**src/rtl/veh_pkg.sv**
```systemverilog
// Purpose: shared encodings for the vehicle access-control family (FSM states, direction, sensor phases).
// Latency: n/a (types and constants only).
// Backpressure: n/a.
package veh_pkg;

  // Sequence generator states; the core's control decoder uses the same encoding.
  typedef enum logic [2:0] {
    ST_IDLE = 3'd0,
    ST_PH1  = 3'd1,
    ST_PH2  = 3'd2,
    ST_PH3  = 3'd3,
    ST_PH4  = 3'd4,
    ST_DONE = 3'd5,
    ST_REJ  = 3'd6
  } veh_state_t;

  localparam logic DIR_ENTER = 1'b0;
  localparam logic DIR_EXIT  = 1'b1;

  // {a,b} per phase for a car driving in: outer sensor first, then inner.
  localparam logic [1:0] AB_ENT_PH1 = 2'b10;
  localparam logic [1:0] AB_ENT_PH2 = 2'b11;
  localparam logic [1:0] AB_ENT_PH3 = 2'b01;
  localparam logic [1:0] AB_ENT_PH4 = 2'b00;

  // {a,b} per phase for a car driving out: inner sensor first, then outer.
  localparam logic [1:0] AB_EXT_PH1 = 2'b01;
  localparam logic [1:0] AB_EXT_PH2 = 2'b11;
  localparam logic [1:0] AB_EXT_PH3 = 2'b10;
  localparam logic [1:0] AB_EXT_PH4 = 2'b00;

  localparam logic [1:0] AB_OFF = 2'b00;

  // Sensor levels to present while in a given state for a given direction.
  function automatic logic [1:0] phase_ab(input veh_state_t st, input logic dir);
    logic [1:0] ab;
    ab = AB_OFF;
    case (st)
      ST_PH1:  ab = (dir == DIR_ENTER) ? AB_ENT_PH1 : AB_EXT_PH1;
      ST_PH2:  ab = (dir == DIR_ENTER) ? AB_ENT_PH2 : AB_EXT_PH2;
      ST_PH3:  ab = (dir == DIR_ENTER) ? AB_ENT_PH3 : AB_EXT_PH3;
      ST_PH4:  ab = (dir == DIR_ENTER) ? AB_ENT_PH4 : AB_EXT_PH4;
      default: ab = AB_OFF;
    endcase
    return ab;
  endfunction

endpackage

```
**src/rtl/phase_timer.sv**
```systemverilog
// Purpose: loadable 8-bit down-counter timing how long each sensor phase is held.
// Latency: expired rises load_val cycles after the load edge (same cycle when load_val is 0).
// Backpressure: none; load always wins over counting.
module phase_timer (
  input  logic       clk,
  input  logic       reset,
  input  logic       load,
  input  logic [7:0] load_val,
  output logic       expired
);

  logic [7:0] r_cnt;

  // Reload on phase entry, otherwise count down and park at zero.
  always_ff @(posedge clk) begin
    if (!reset) begin
      r_cnt <= 8'd0;
    end else if (load) begin
      r_cnt <= load_val;
    end else if (r_cnt != 8'd0) begin
      r_cnt <= r_cnt - 8'd1;
    end
  end

  assign expired = (r_cnt == 8'd0);

endmodule

```
**src/rtl/sensor_pattern_gen.sv**
```systemverilog
// Purpose: emits car entry/exit sensor sequences on a/b and tracks a reference occupancy count.
// Latency: request at edge k -> PH1 on a/b at k+1, done at k+4*DWELL+1, ready again at k+4*DWELL+2.
// Backpressure: requests are taken only while ready is high; anything else is dropped, never queued.
module sensor_pattern_gen
  import veh_pkg::*;
#(
  parameter int DWELL    = 4,
  parameter int MAX_CARS = 15
) (
  input  logic       clk,
  input  logic       reset,
  input  logic       enter_req,
  input  logic       exit_req,
  output logic       ready,
  output logic       a,
  output logic       b,
  output logic       done,
  output logic       reject,
  output logic [3:0] cnt_model
);

  // Timer counts down to zero, so a phase of DWELL cycles loads DWELL-1.
  localparam logic [7:0] DWELL_M1 = 8'(DWELL - 1);
  localparam logic [3:0] MAX_C    = 4'(MAX_CARS);

  veh_state_t r_state;
  veh_state_t w_state_nxt;
  logic       r_dir;
  logic       w_dir_nxt;
  logic [3:0] r_cnt;
  logic [3:0] w_cnt_nxt;
  logic       w_load;
  logic       w_expired;
  logic [1:0] w_ab_nxt;

  phase_timer u_phase_timer (
    .clk      (clk),
    .reset    (reset),
    .load     (w_load),
    .load_val (DWELL_M1),
    .expired  (w_expired)
  );

  // State, direction and occupancy registers.
  always_ff @(posedge clk) begin
    if (!reset) begin
      r_state <= ST_IDLE;
      r_dir   <= DIR_ENTER;
      r_cnt   <= 4'd0;
    end else begin
      r_state <= w_state_nxt;
      r_dir   <= w_dir_nxt;
      r_cnt   <= w_cnt_nxt;
    end
  end

  // Next-state logic: accept/reject in IDLE, walk the four phases, bump the count on entry to DONE.
  always_comb begin
    w_state_nxt = r_state;
    w_dir_nxt   = r_dir;
    w_cnt_nxt   = r_cnt;
    w_load      = 1'b0;
    case (r_state)
      ST_IDLE: begin
        if (enter_req) begin
          // Enter has priority when both requests arrive together.
          w_dir_nxt = DIR_ENTER;
          if (r_cnt == MAX_C) begin
            w_state_nxt = ST_REJ;
          end else begin
            w_state_nxt = ST_PH1;
            w_load      = 1'b1;
          end
        end else if (exit_req) begin
          w_dir_nxt = DIR_EXIT;
          if (r_cnt == 4'd0) begin
            w_state_nxt = ST_REJ;
          end else begin
            w_state_nxt = ST_PH1;
            w_load      = 1'b1;
          end
        end
      end
      ST_PH1: begin
        if (w_expired) begin
          w_state_nxt = ST_PH2;
          w_load      = 1'b1;
        end
      end
      ST_PH2: begin
        if (w_expired) begin
          w_state_nxt = ST_PH3;
          w_load      = 1'b1;
        end
      end
      ST_PH3: begin
        if (w_expired) begin
          w_state_nxt = ST_PH4;
          w_load      = 1'b1;
        end
      end
      ST_PH4: begin
        if (w_expired) begin
          w_state_nxt = ST_DONE;
          // Capacity was checked at acceptance, so neither direction can wrap here.
          w_cnt_nxt   = (r_dir == DIR_ENTER) ? (r_cnt + 4'd1) : (r_cnt - 4'd1);
        end
      end
      ST_DONE: w_state_nxt = ST_IDLE;
      ST_REJ:  w_state_nxt = ST_IDLE;
      default: w_state_nxt = ST_IDLE;
    endcase
  end

  assign w_ab_nxt = phase_ab(w_state_nxt, w_dir_nxt);

  // Registered sensor and status outputs, decoded from the next state so they align with it.
  always_ff @(posedge clk) begin
    if (!reset) begin
      a      <= 1'b0;
      b      <= 1'b0;
      done   <= 1'b0;
      reject <= 1'b0;
    end else begin
      a      <= w_ab_nxt[1];
      b      <= w_ab_nxt[0];
      done   <= (w_state_nxt == ST_DONE);
      reject <= (w_state_nxt == ST_REJ);
    end
  end

  assign ready     = (r_state == ST_IDLE);
  assign cnt_model = r_cnt;

endmodule
```
**config.mk**
```make
export PLATFORM = asap7
export DESIGN_NAME = sensor_pattern_gen
export DESIGN_NICKNAME = d
export VERILOG_FILES = /design/src/rtl/veh_pkg.sv /design/src/rtl/phase_timer.sv /design/src/rtl/sensor_pattern_gen.sv
export SDC_FILE = /design/constraint.sdc
export NUM_CORES = 1
export LEC_CHECK = 0
export ABC_AREA = 1
export BUFFER_PORTS_ARGS = -buffer_cell BUFx2_ASAP7_75t_R
export CAP_MARGIN = 10
export CORE_MARGIN = 1
export CORE_UTILIZATION = 62
export CORNER = TC
export CTS_CLUSTER_DIAMETER = 50
export CTS_CLUSTER_SIZE = 8
export DETAILED_ROUTE_END_ITERATION = 10
export MAX_ROUTING_LAYER = M5
export PLACE_DENSITY = 0.91
export SLEW_MARGIN = 20
export SYNTH_ARGS = -nofsm -noshare
export SYNTH_HDL_FRONTEND = slang
export SYNTH_SLANG_ARGS = --single-unit
```
**constraint.sdc**
```tcl
# times in ps, capacitances in fF
create_clock -name clk -period 720 [get_ports clk]
set_clock_uncertainty 15 [all_clocks]
set_input_delay 72 -clock clk [delete_from_list [all_inputs] [get_ports clk]]
set_output_delay 72 -clock clk [all_outputs]
set_load 2 [all_outputs]
```
==> run summary, run 1 <==
The run finished with clean final reports. The clock-pin slew reported for the worst setup and hold paths after clock tree synthesis came out at 39 ps. Traced cell by cell, the critical path runs through AND3x1 > BUFx2. The number of cells upsized or downsized after cts was 0; the sum of negative setup slack was 0 ps.

After synthesis, flip-flops and latches occupy 31.6% of the total area. Buffers added to address setup during post-CTS repair amount to 0. Number of clock sinks: 20. The cell sitting at the root of the clock tree is a BUFx2. The post-synthesis to final-layout area growth is 11.5%, and the fraction of final layout cells sized beyond drive strength 1 is 35.4%. The tools report the total CTS buffers as 3. The post-synth net total is 151, and the max-slew violation total from the final report is 0. The areal power density over the cells came out at 11000 nW/um^2. The mean instance size in the synthesized netlist was 0.126 sq um.

For this block, the routed nets add up to 273 um of wire. The largest fanout on the critical path came out at 6. The area of the placeable core came out at 27.7 sq um.

IR analysis of the VDD net gives a maximum drop of 6060 uV. Data arrives at the worst endpoint at 213 ps. No sink is reached through more buffers than the 2 on the longest clock path. The first global-routing pass estimated 462 um of wire.

The H-tree depth is 1, and the fill cell instance count of the final layout is 132. The count of buffers from port buffering is 12. STA classifies the critical path startpoint as a register.

For the max-cap violation count, the log shows 0. The family with the most delay on the worst path was flip-flops. For this run, design rule violations remaining after detail routing come to 0.

13 I/O pins were placed. The routed length per placed instance came out at 1.37 um. On the worst path, the slowest cell contributes a delay of 80 ps.

Setup violations remaining at the end of the flow were counted as 0. The area fraction of the dominant cell type after synthesis was 31.6%. After the first detailed-routing iteration, the DRC count stood at 25.

In this run the cell area of the synthesized design comes to 18.4 sq um. The share of synthesized flip-flops with an asynchronous set or reset is 0%, and the number of distinct library cell variants in the gate-level netlist after synthesis is 28. The run gives 1114 as the via count of the first global-routing pass. The standby leakage power is 16.1 nW, and the required arrival time at the worst endpoint is 633 ps. Synthesis produced 146 cells.

For this run, the total global-route usage over all layers was measured as 8.25%. The tools report the number of rows created at floorplan as 19. In the post-synthesis netlist, the biggest area contributors are DFFHQNx1, NOR2x1, AOI21x1.

Cell type contributing the most total cell area after synthesis: DFFHQNx1. Entering global routing, the biggest net connects 13 pins. The tools report the number of warnings issued by yosys as 1.

The number of standard cells in the layout, taps in and fillers out came out at 199. The number of synthesized register bits works out to 20. The routed design uses 15 um of M4 wire. The slowest stage of the critical path belongs to the cell DFFHQNx1. The number of vias per cell was 5.56. 0 antenna diodes ended up in the layout.

The first TritonRoute pass finished after 4 iterations. In this run the vertical extent of the chip is 7.45 um. The critical path is of the reg2out type.

Based on the critical path, the design can be clocked at up to 3.33 GHz. The detail route stage leaves a number of antenna-violating nets equal to 0. The run gives 55.6 sq um as the area enclosed by the die boundary. Across all layers, the routed design uses 1106 vias. In the synthesized netlist, the cells that appear most often are INVx1, DFFHQNx1, NOR2x1. Slew at the pin closest to its max-slew limit: 72.2 ps. TritonCTS built the clock tree. The post-route minimum period came out at 300 ps.

The floorplan step set the die width to 7.45 um. The register area is 5.83 sq um. Most frequent cell after synthesis: INVx1. Setup repair after global routing left no endpoint under its margin. Hold repair after CTS inserted 0 buffers. The amount of wire on M3 after detailed routing was 148 um.

The congestion estimate from routability-driven global placement came to 0.566. The total count of hold-check failures in the final report was 0. Summed over all nets, the half-perimeter wirelength after detailed placement is 227 um. The buffer and inverter count on the worst path works out to 1. The final period utilization works out to 41.7%.

In this run, placement finished with an instance count of 195. The run gives 66.6% as the starting utilization of the core area. Summing all multi-input logic gate instances after layout gives 11.2 sq um.

Remaining max-slew budget at the tightest pin: 77.4%. Class of the tightest hold or removal check: in2reg. Wire length on M2: 103 um. The tools report the final global-route overflow total as 0. For the worst-skew pair, the clock arrives at the later sink with an insertion delay of 49 ps.

The endpoint class of the critical path is a primary output. The final layout contains 167 nets. The most used flip-flop cell after synthesis is DFFHQNx1.
worst paths after layout:
check                    startpoint                endpoint  slack (ps)  cells after the start
max                      r_state[1]                   ready         420                      2
max reg2reg            cnt_model[0]                       b         420                      8
min reg2reg  u_phase_timer.r_cnt[7]  u_phase_timer.r_cnt[7]          43                      1
min                           reset            cnt_model[3]          32                      2
cells by family after synthesis:
group / after synthesis / synth area share [%]
simple gates: 60 / 35.7
xor+xnor: 5 / 4.43
buf+inv: 28 / 7.83
compound gates: 32 / 19.4
flops: 20 / 31.6
fa+ha+maj: 1 / 1.11
metal layers:
layer | part of all wire, % | global-route usage, %
M2 | 38 | 13.0
M3 | 54 | 14.0
M4 | 5.5 | 1.74
M5 | 2.2 | 1.92
M6 | 0 | -
M7 | 0 | -
cell usage in the layout, fill, tap and decap left out, types with 7 or more instances in the layout:
cell,Yosys,routed
AND2x2,8,8
AOI21x1,11,11
BUFx2,0,15
DFFHQNx1,20,20
INVx1,23,23
NAND2x1,7,7
NAND2x2,7,7
NOR2x1,17,17
NOR2x2,8,8
OA21x2,7,7
through the flow:
stage	util [%]	area [sq um]	power [mW]	worst slack [ps]	hold slack (ps)
floorplan	-	18.4	0.200	447	42.2
finish	74.3	20.6	0.226	420	32.3
global route	74.3	20.6	0.234	408	30.4
global placement	73.2	20.3	0.209	428	43.4
detailed placement	73.2	20.3	0.212	417	44.9
CTS	74.3	20.6	0.227	419	32.3
registers in the layout (all words and copies together), names as in the netlist:
register,flops
a,1
b,1
cnt_model,4
done,1
r_dir,1
r_state,3
reject,1
u_phase_timer.r_cnt,8
report_power, final:
group / internal (mW) / switching (mW) / leakage [nW]
clock network: 0.00491 / 0.0107 / 0.281
registers: 0.0522 / 0.0124 / 4.46
logic: 0.0582 / 0.0876 / 11.4
total: 0.115 / 0.111 / 16.1
final cells by class:
cell class	instances	share of cell area (%)
Tap cell	38	5.39
Inverter	27	6.31
Sequential cell	20	28.3
Clock buffer	3	1.06
Timing Repair Buffer	12	4.25
Multi-Input combinational cell	98	54.3
Clock inverter	1	0.354
(Power assumes the default switching activity.)
==> inputs of run 2 (changes only) <==
- CORE_UTILIZATION: 62 -> 53
- PLACE_DENSITY: 0.91 -> 0.84
- clock period: 720 -> 260 ps (I/O delays scaled with it)
==> run 2 against run 1 <==
Compared with the run above:
- the flow now finishes with violations (negative setup slack)
- die area increased by 12%
- via count increased by 17%
- core utilization decreased by 2.7 points
- final cell count increased by 17%
- critical path depth increased by 7
- non-clock buffer count increased by 29
- clock power increased to 2.8 times the previous value
- register-to-register slack got worse by 440 ps
- sequential share of layout area decreased by 3.7 points
- first-iteration DRC count decreased by 48%
- largest cell class unchanged
- highest routed layer unchanged
==> run summary, run 2 (synthesis results as in run 1) <==
The run finished, with violations left. The final reports fail on negative setup slack. The max-cap violation count was 0 (unchanged); the multi-input combinational cell area was 11.4 sq um (+2.5%).

The areal power density over the cells was 31000 nW/um^2 (+180%); the number of inserted diodes was 0 (unchanged). The half-perimeter wire length after placement is 251 um (+11%), and the placer's final routability congestion estimate is 0.570 (+0.69%). The run gives 55.8% (-11 points) as the starting utilization of the core area. Setup repair after global routing could not meet its margin everywhere. The library cell used most frequently in the layout, excluding fill and tap cells, is BUFx3. The number of standard cells in the layout, taps in and fillers out came out at 232 (+17%). The tools report the overall via count from detail_route as 1292 (+17%).

The maximum number of pins on one net before global-route repair is 13 (unchanged), and the clock-pin slew reported for the worst setup and hold paths after clock tree synthesis is 37 ps (-2 ps). Clock latency on the worst-skew pair: 48 ps (about the same). The logs give 13 (unchanged) for the boundary pin count and 5.83 sq um (unchanged) for the register area. The post-route DRC violation count was 0 (unchanged).

The count of buffers from port buffering works out to 12 (unchanged). The tools report the final-report setup violation count as 2 (+2). TritonCTS built the clock tree. The run gives 3.63 GHz as the maximum operating frequency.

The tools report the required arrival time at the worst endpoint as 280 ps (-353 ps). Critical path startpoint category: a register. The termination of the worst setup path was b.

The maximum buffer depth of the clock tree is 2 (unchanged). The slew at the pin closest to its max-slew limit is 55.1 ps (-17.1 ps), and the global-route wire length before repair is 507 um (+9.7%). The tools report the number of clock sinks as 20 (unchanged). The logs give 1 (unchanged) for the H-tree depth and 0 (unchanged) for the number of nets with antenna violations after detailed routing. Class of the tightest hold or removal check: in2reg. The beginning of the critical path was u_phase_timer.r_cnt[4].

The final net count was 196 (+17%); the area of the placeable core was 33.1 sq um (+19%). u_phase_timer.r_cnt holds more flip-flops than any other register. For the total wire length after detailed routing, the log shows 307 um (+12%). After layout, the minimum clock period comes to 276 ps. The flip-flop count of the largest register after layout was 8 (unchanged); the overall power after layout was 0.733 mW (+220%). In the layout the commonest cells are BUFx3, INVx1, DFFHQNx1. The total CTS buffers was 3 (unchanged). The count of placed standard cells including taps came out at 224 (+15%). The tools report the final global-route overflow total as 0 (unchanged).

The logs give -16 ps (-436 ps) for the flop-to-flop setup slack and 134 (+1.5%) for the fill cell instance count of the final layout. The run gives 62.4 sq um (+12%) as the area enclosed by the die boundary. Fraction of final layout cells sized beyond drive strength 1: 47.4% (+12 points). The number of rows created at floorplan came out at 21 (+2). The worst slack after detailed placement is -11.5 ps (-429 ps), and the global routing usage summed across all routing layers is 8.46% (+0.21 points).

The tools report the via count of the first global-routing pass as 1321 (+19%). Highest ir drop seen on vdd: 16400 uV (+170%). The remaining max-slew budget at the tightest pin is 82.8% (+5.3 points). The endpoint class of the critical path is a register. The number of cells traversed by the worst register-to-register path was 9 (+1); the routed length per placed instance was 1.32 um (-3.5%). The startpoint identified for the worst register-to-register timing path is u_phase_timer.r_cnt[4]. The run gives 0 (unchanged) as the total count of hold-check failures in the final report.

Setup slack of the critical path after layout: -15.5 ps (-435 ps). First-pass detailed-route iteration total: 2 (-2). The vertical die dimension is 7.90 um (+6.0%). Final period utilization: 106%. The number of vias per cell was 5.57 (+0.20%).

The tree is rooted in a BUFx2. The standby leakage power is 21.1 nW (+31%), and the overall die width is 7.90 um (+6.0%). The tools report the endpoint of the worst-slack reg-to-reg timing path as b. The worst endpoint data arrival time came out at 295 ps (+82 ps). The tools report the number of DRC markers after the initial detailed-route iteration as 13 (-48%). Compared with the post-synthesis result, the final layout area differs by 28.4%.

The critical path in this run is classified as reg2reg. For the max-slew violation total from the final report, the log shows 0 (unchanged). The largest fanout on the critical path was 4 (-2).
==> run 2: cell type report <==
| type | count | share of cell area [%] |
|---|---|---|
| clock inverters | 1 | 0.308 |
| inverters | 27 | 5.54 |
| multi-input cells | 98 | 48.3 |
| well taps | 42 | 5.17 |
| clock buffers | 3 | 0.924 |
| flip-flops and latches | 20 | 24.6 |
| repair buffers | 41 | 15.1 |
==> run 2: worst min-delay path by stage <==
stage	from	endpoint	slack [ps]	cells after the start
floorplan	reset	cnt_model[3]	14	1
global placement	reset	cnt_model[3]	46	2
detailed placement	reset	cnt_model[3]	47	2
CTS	reset	cnt_model[3]	4	3
global route	reset	cnt_model[3]	5	3
finish	reset	cnt_model[3]	8	3
==> run 2: power by group <==
part	total [mW]	internal [mW]	switching, mW	leakage (nW)
Combinational	0.521	0.243	0.278	16.4
Sequential	0.169	0.145	0.0243	4.46
Clock	0.0434	0.0136	0.0298	0.281
Total	0.733	0.401	0.332	21.1
==> run 2: critical path, stage by stage, from the launching register on <==
cell and delay [ps]:
DFFHQNx1 69, NAND2x2 26, NOR2x2 15, NAND2x2 18, XOR2x1 25, AOI21x1 23, BUFx6f 26, NOR2x2 11
OAI21x1 17, AOI21x1 15
==> run 2: repair_timing <==
item / in CTS / in global routing
setup buffers: 1 / 4
hold buffers: 1 / 0
resized for setup: 0 / 5
pin swaps: 3 / 8
endpoints found under the setup margin: 2 / 9
endpoints found under the hold margin: 5 / 0
==> run 2: stage by stage <==
step / cell area (sq um) / hold WS (ps) / setup TNS (ps) / utilization, %
after floorplan: 18.5 / 13.6 / -20.4 / -
after global placement: 22.7 / 46.4 / -11.8 / 68.6
after detailed placement: 22.7 / 46.9 / -23.0 / 68.6
after CTS: 23.1 / 3.96 / -26.6 / 69.9
after global routing: 23.7 / 5.41 / -60.0 / 71.6
final: 23.7 / 7.52 / -30.9 / 71.6
==> run 2: routing by layer <==
layer	share of wire [%]	vias up	GRT usage [%]	wire (um)
M1	-	540	-	-
M2	36	695	12.8	112
M3	56	50	14.8	171
M4	5.9	7	1.52	18
M5	1.3	0	2.07	4
M6	0	0	-	0
M7	0	-	-	0
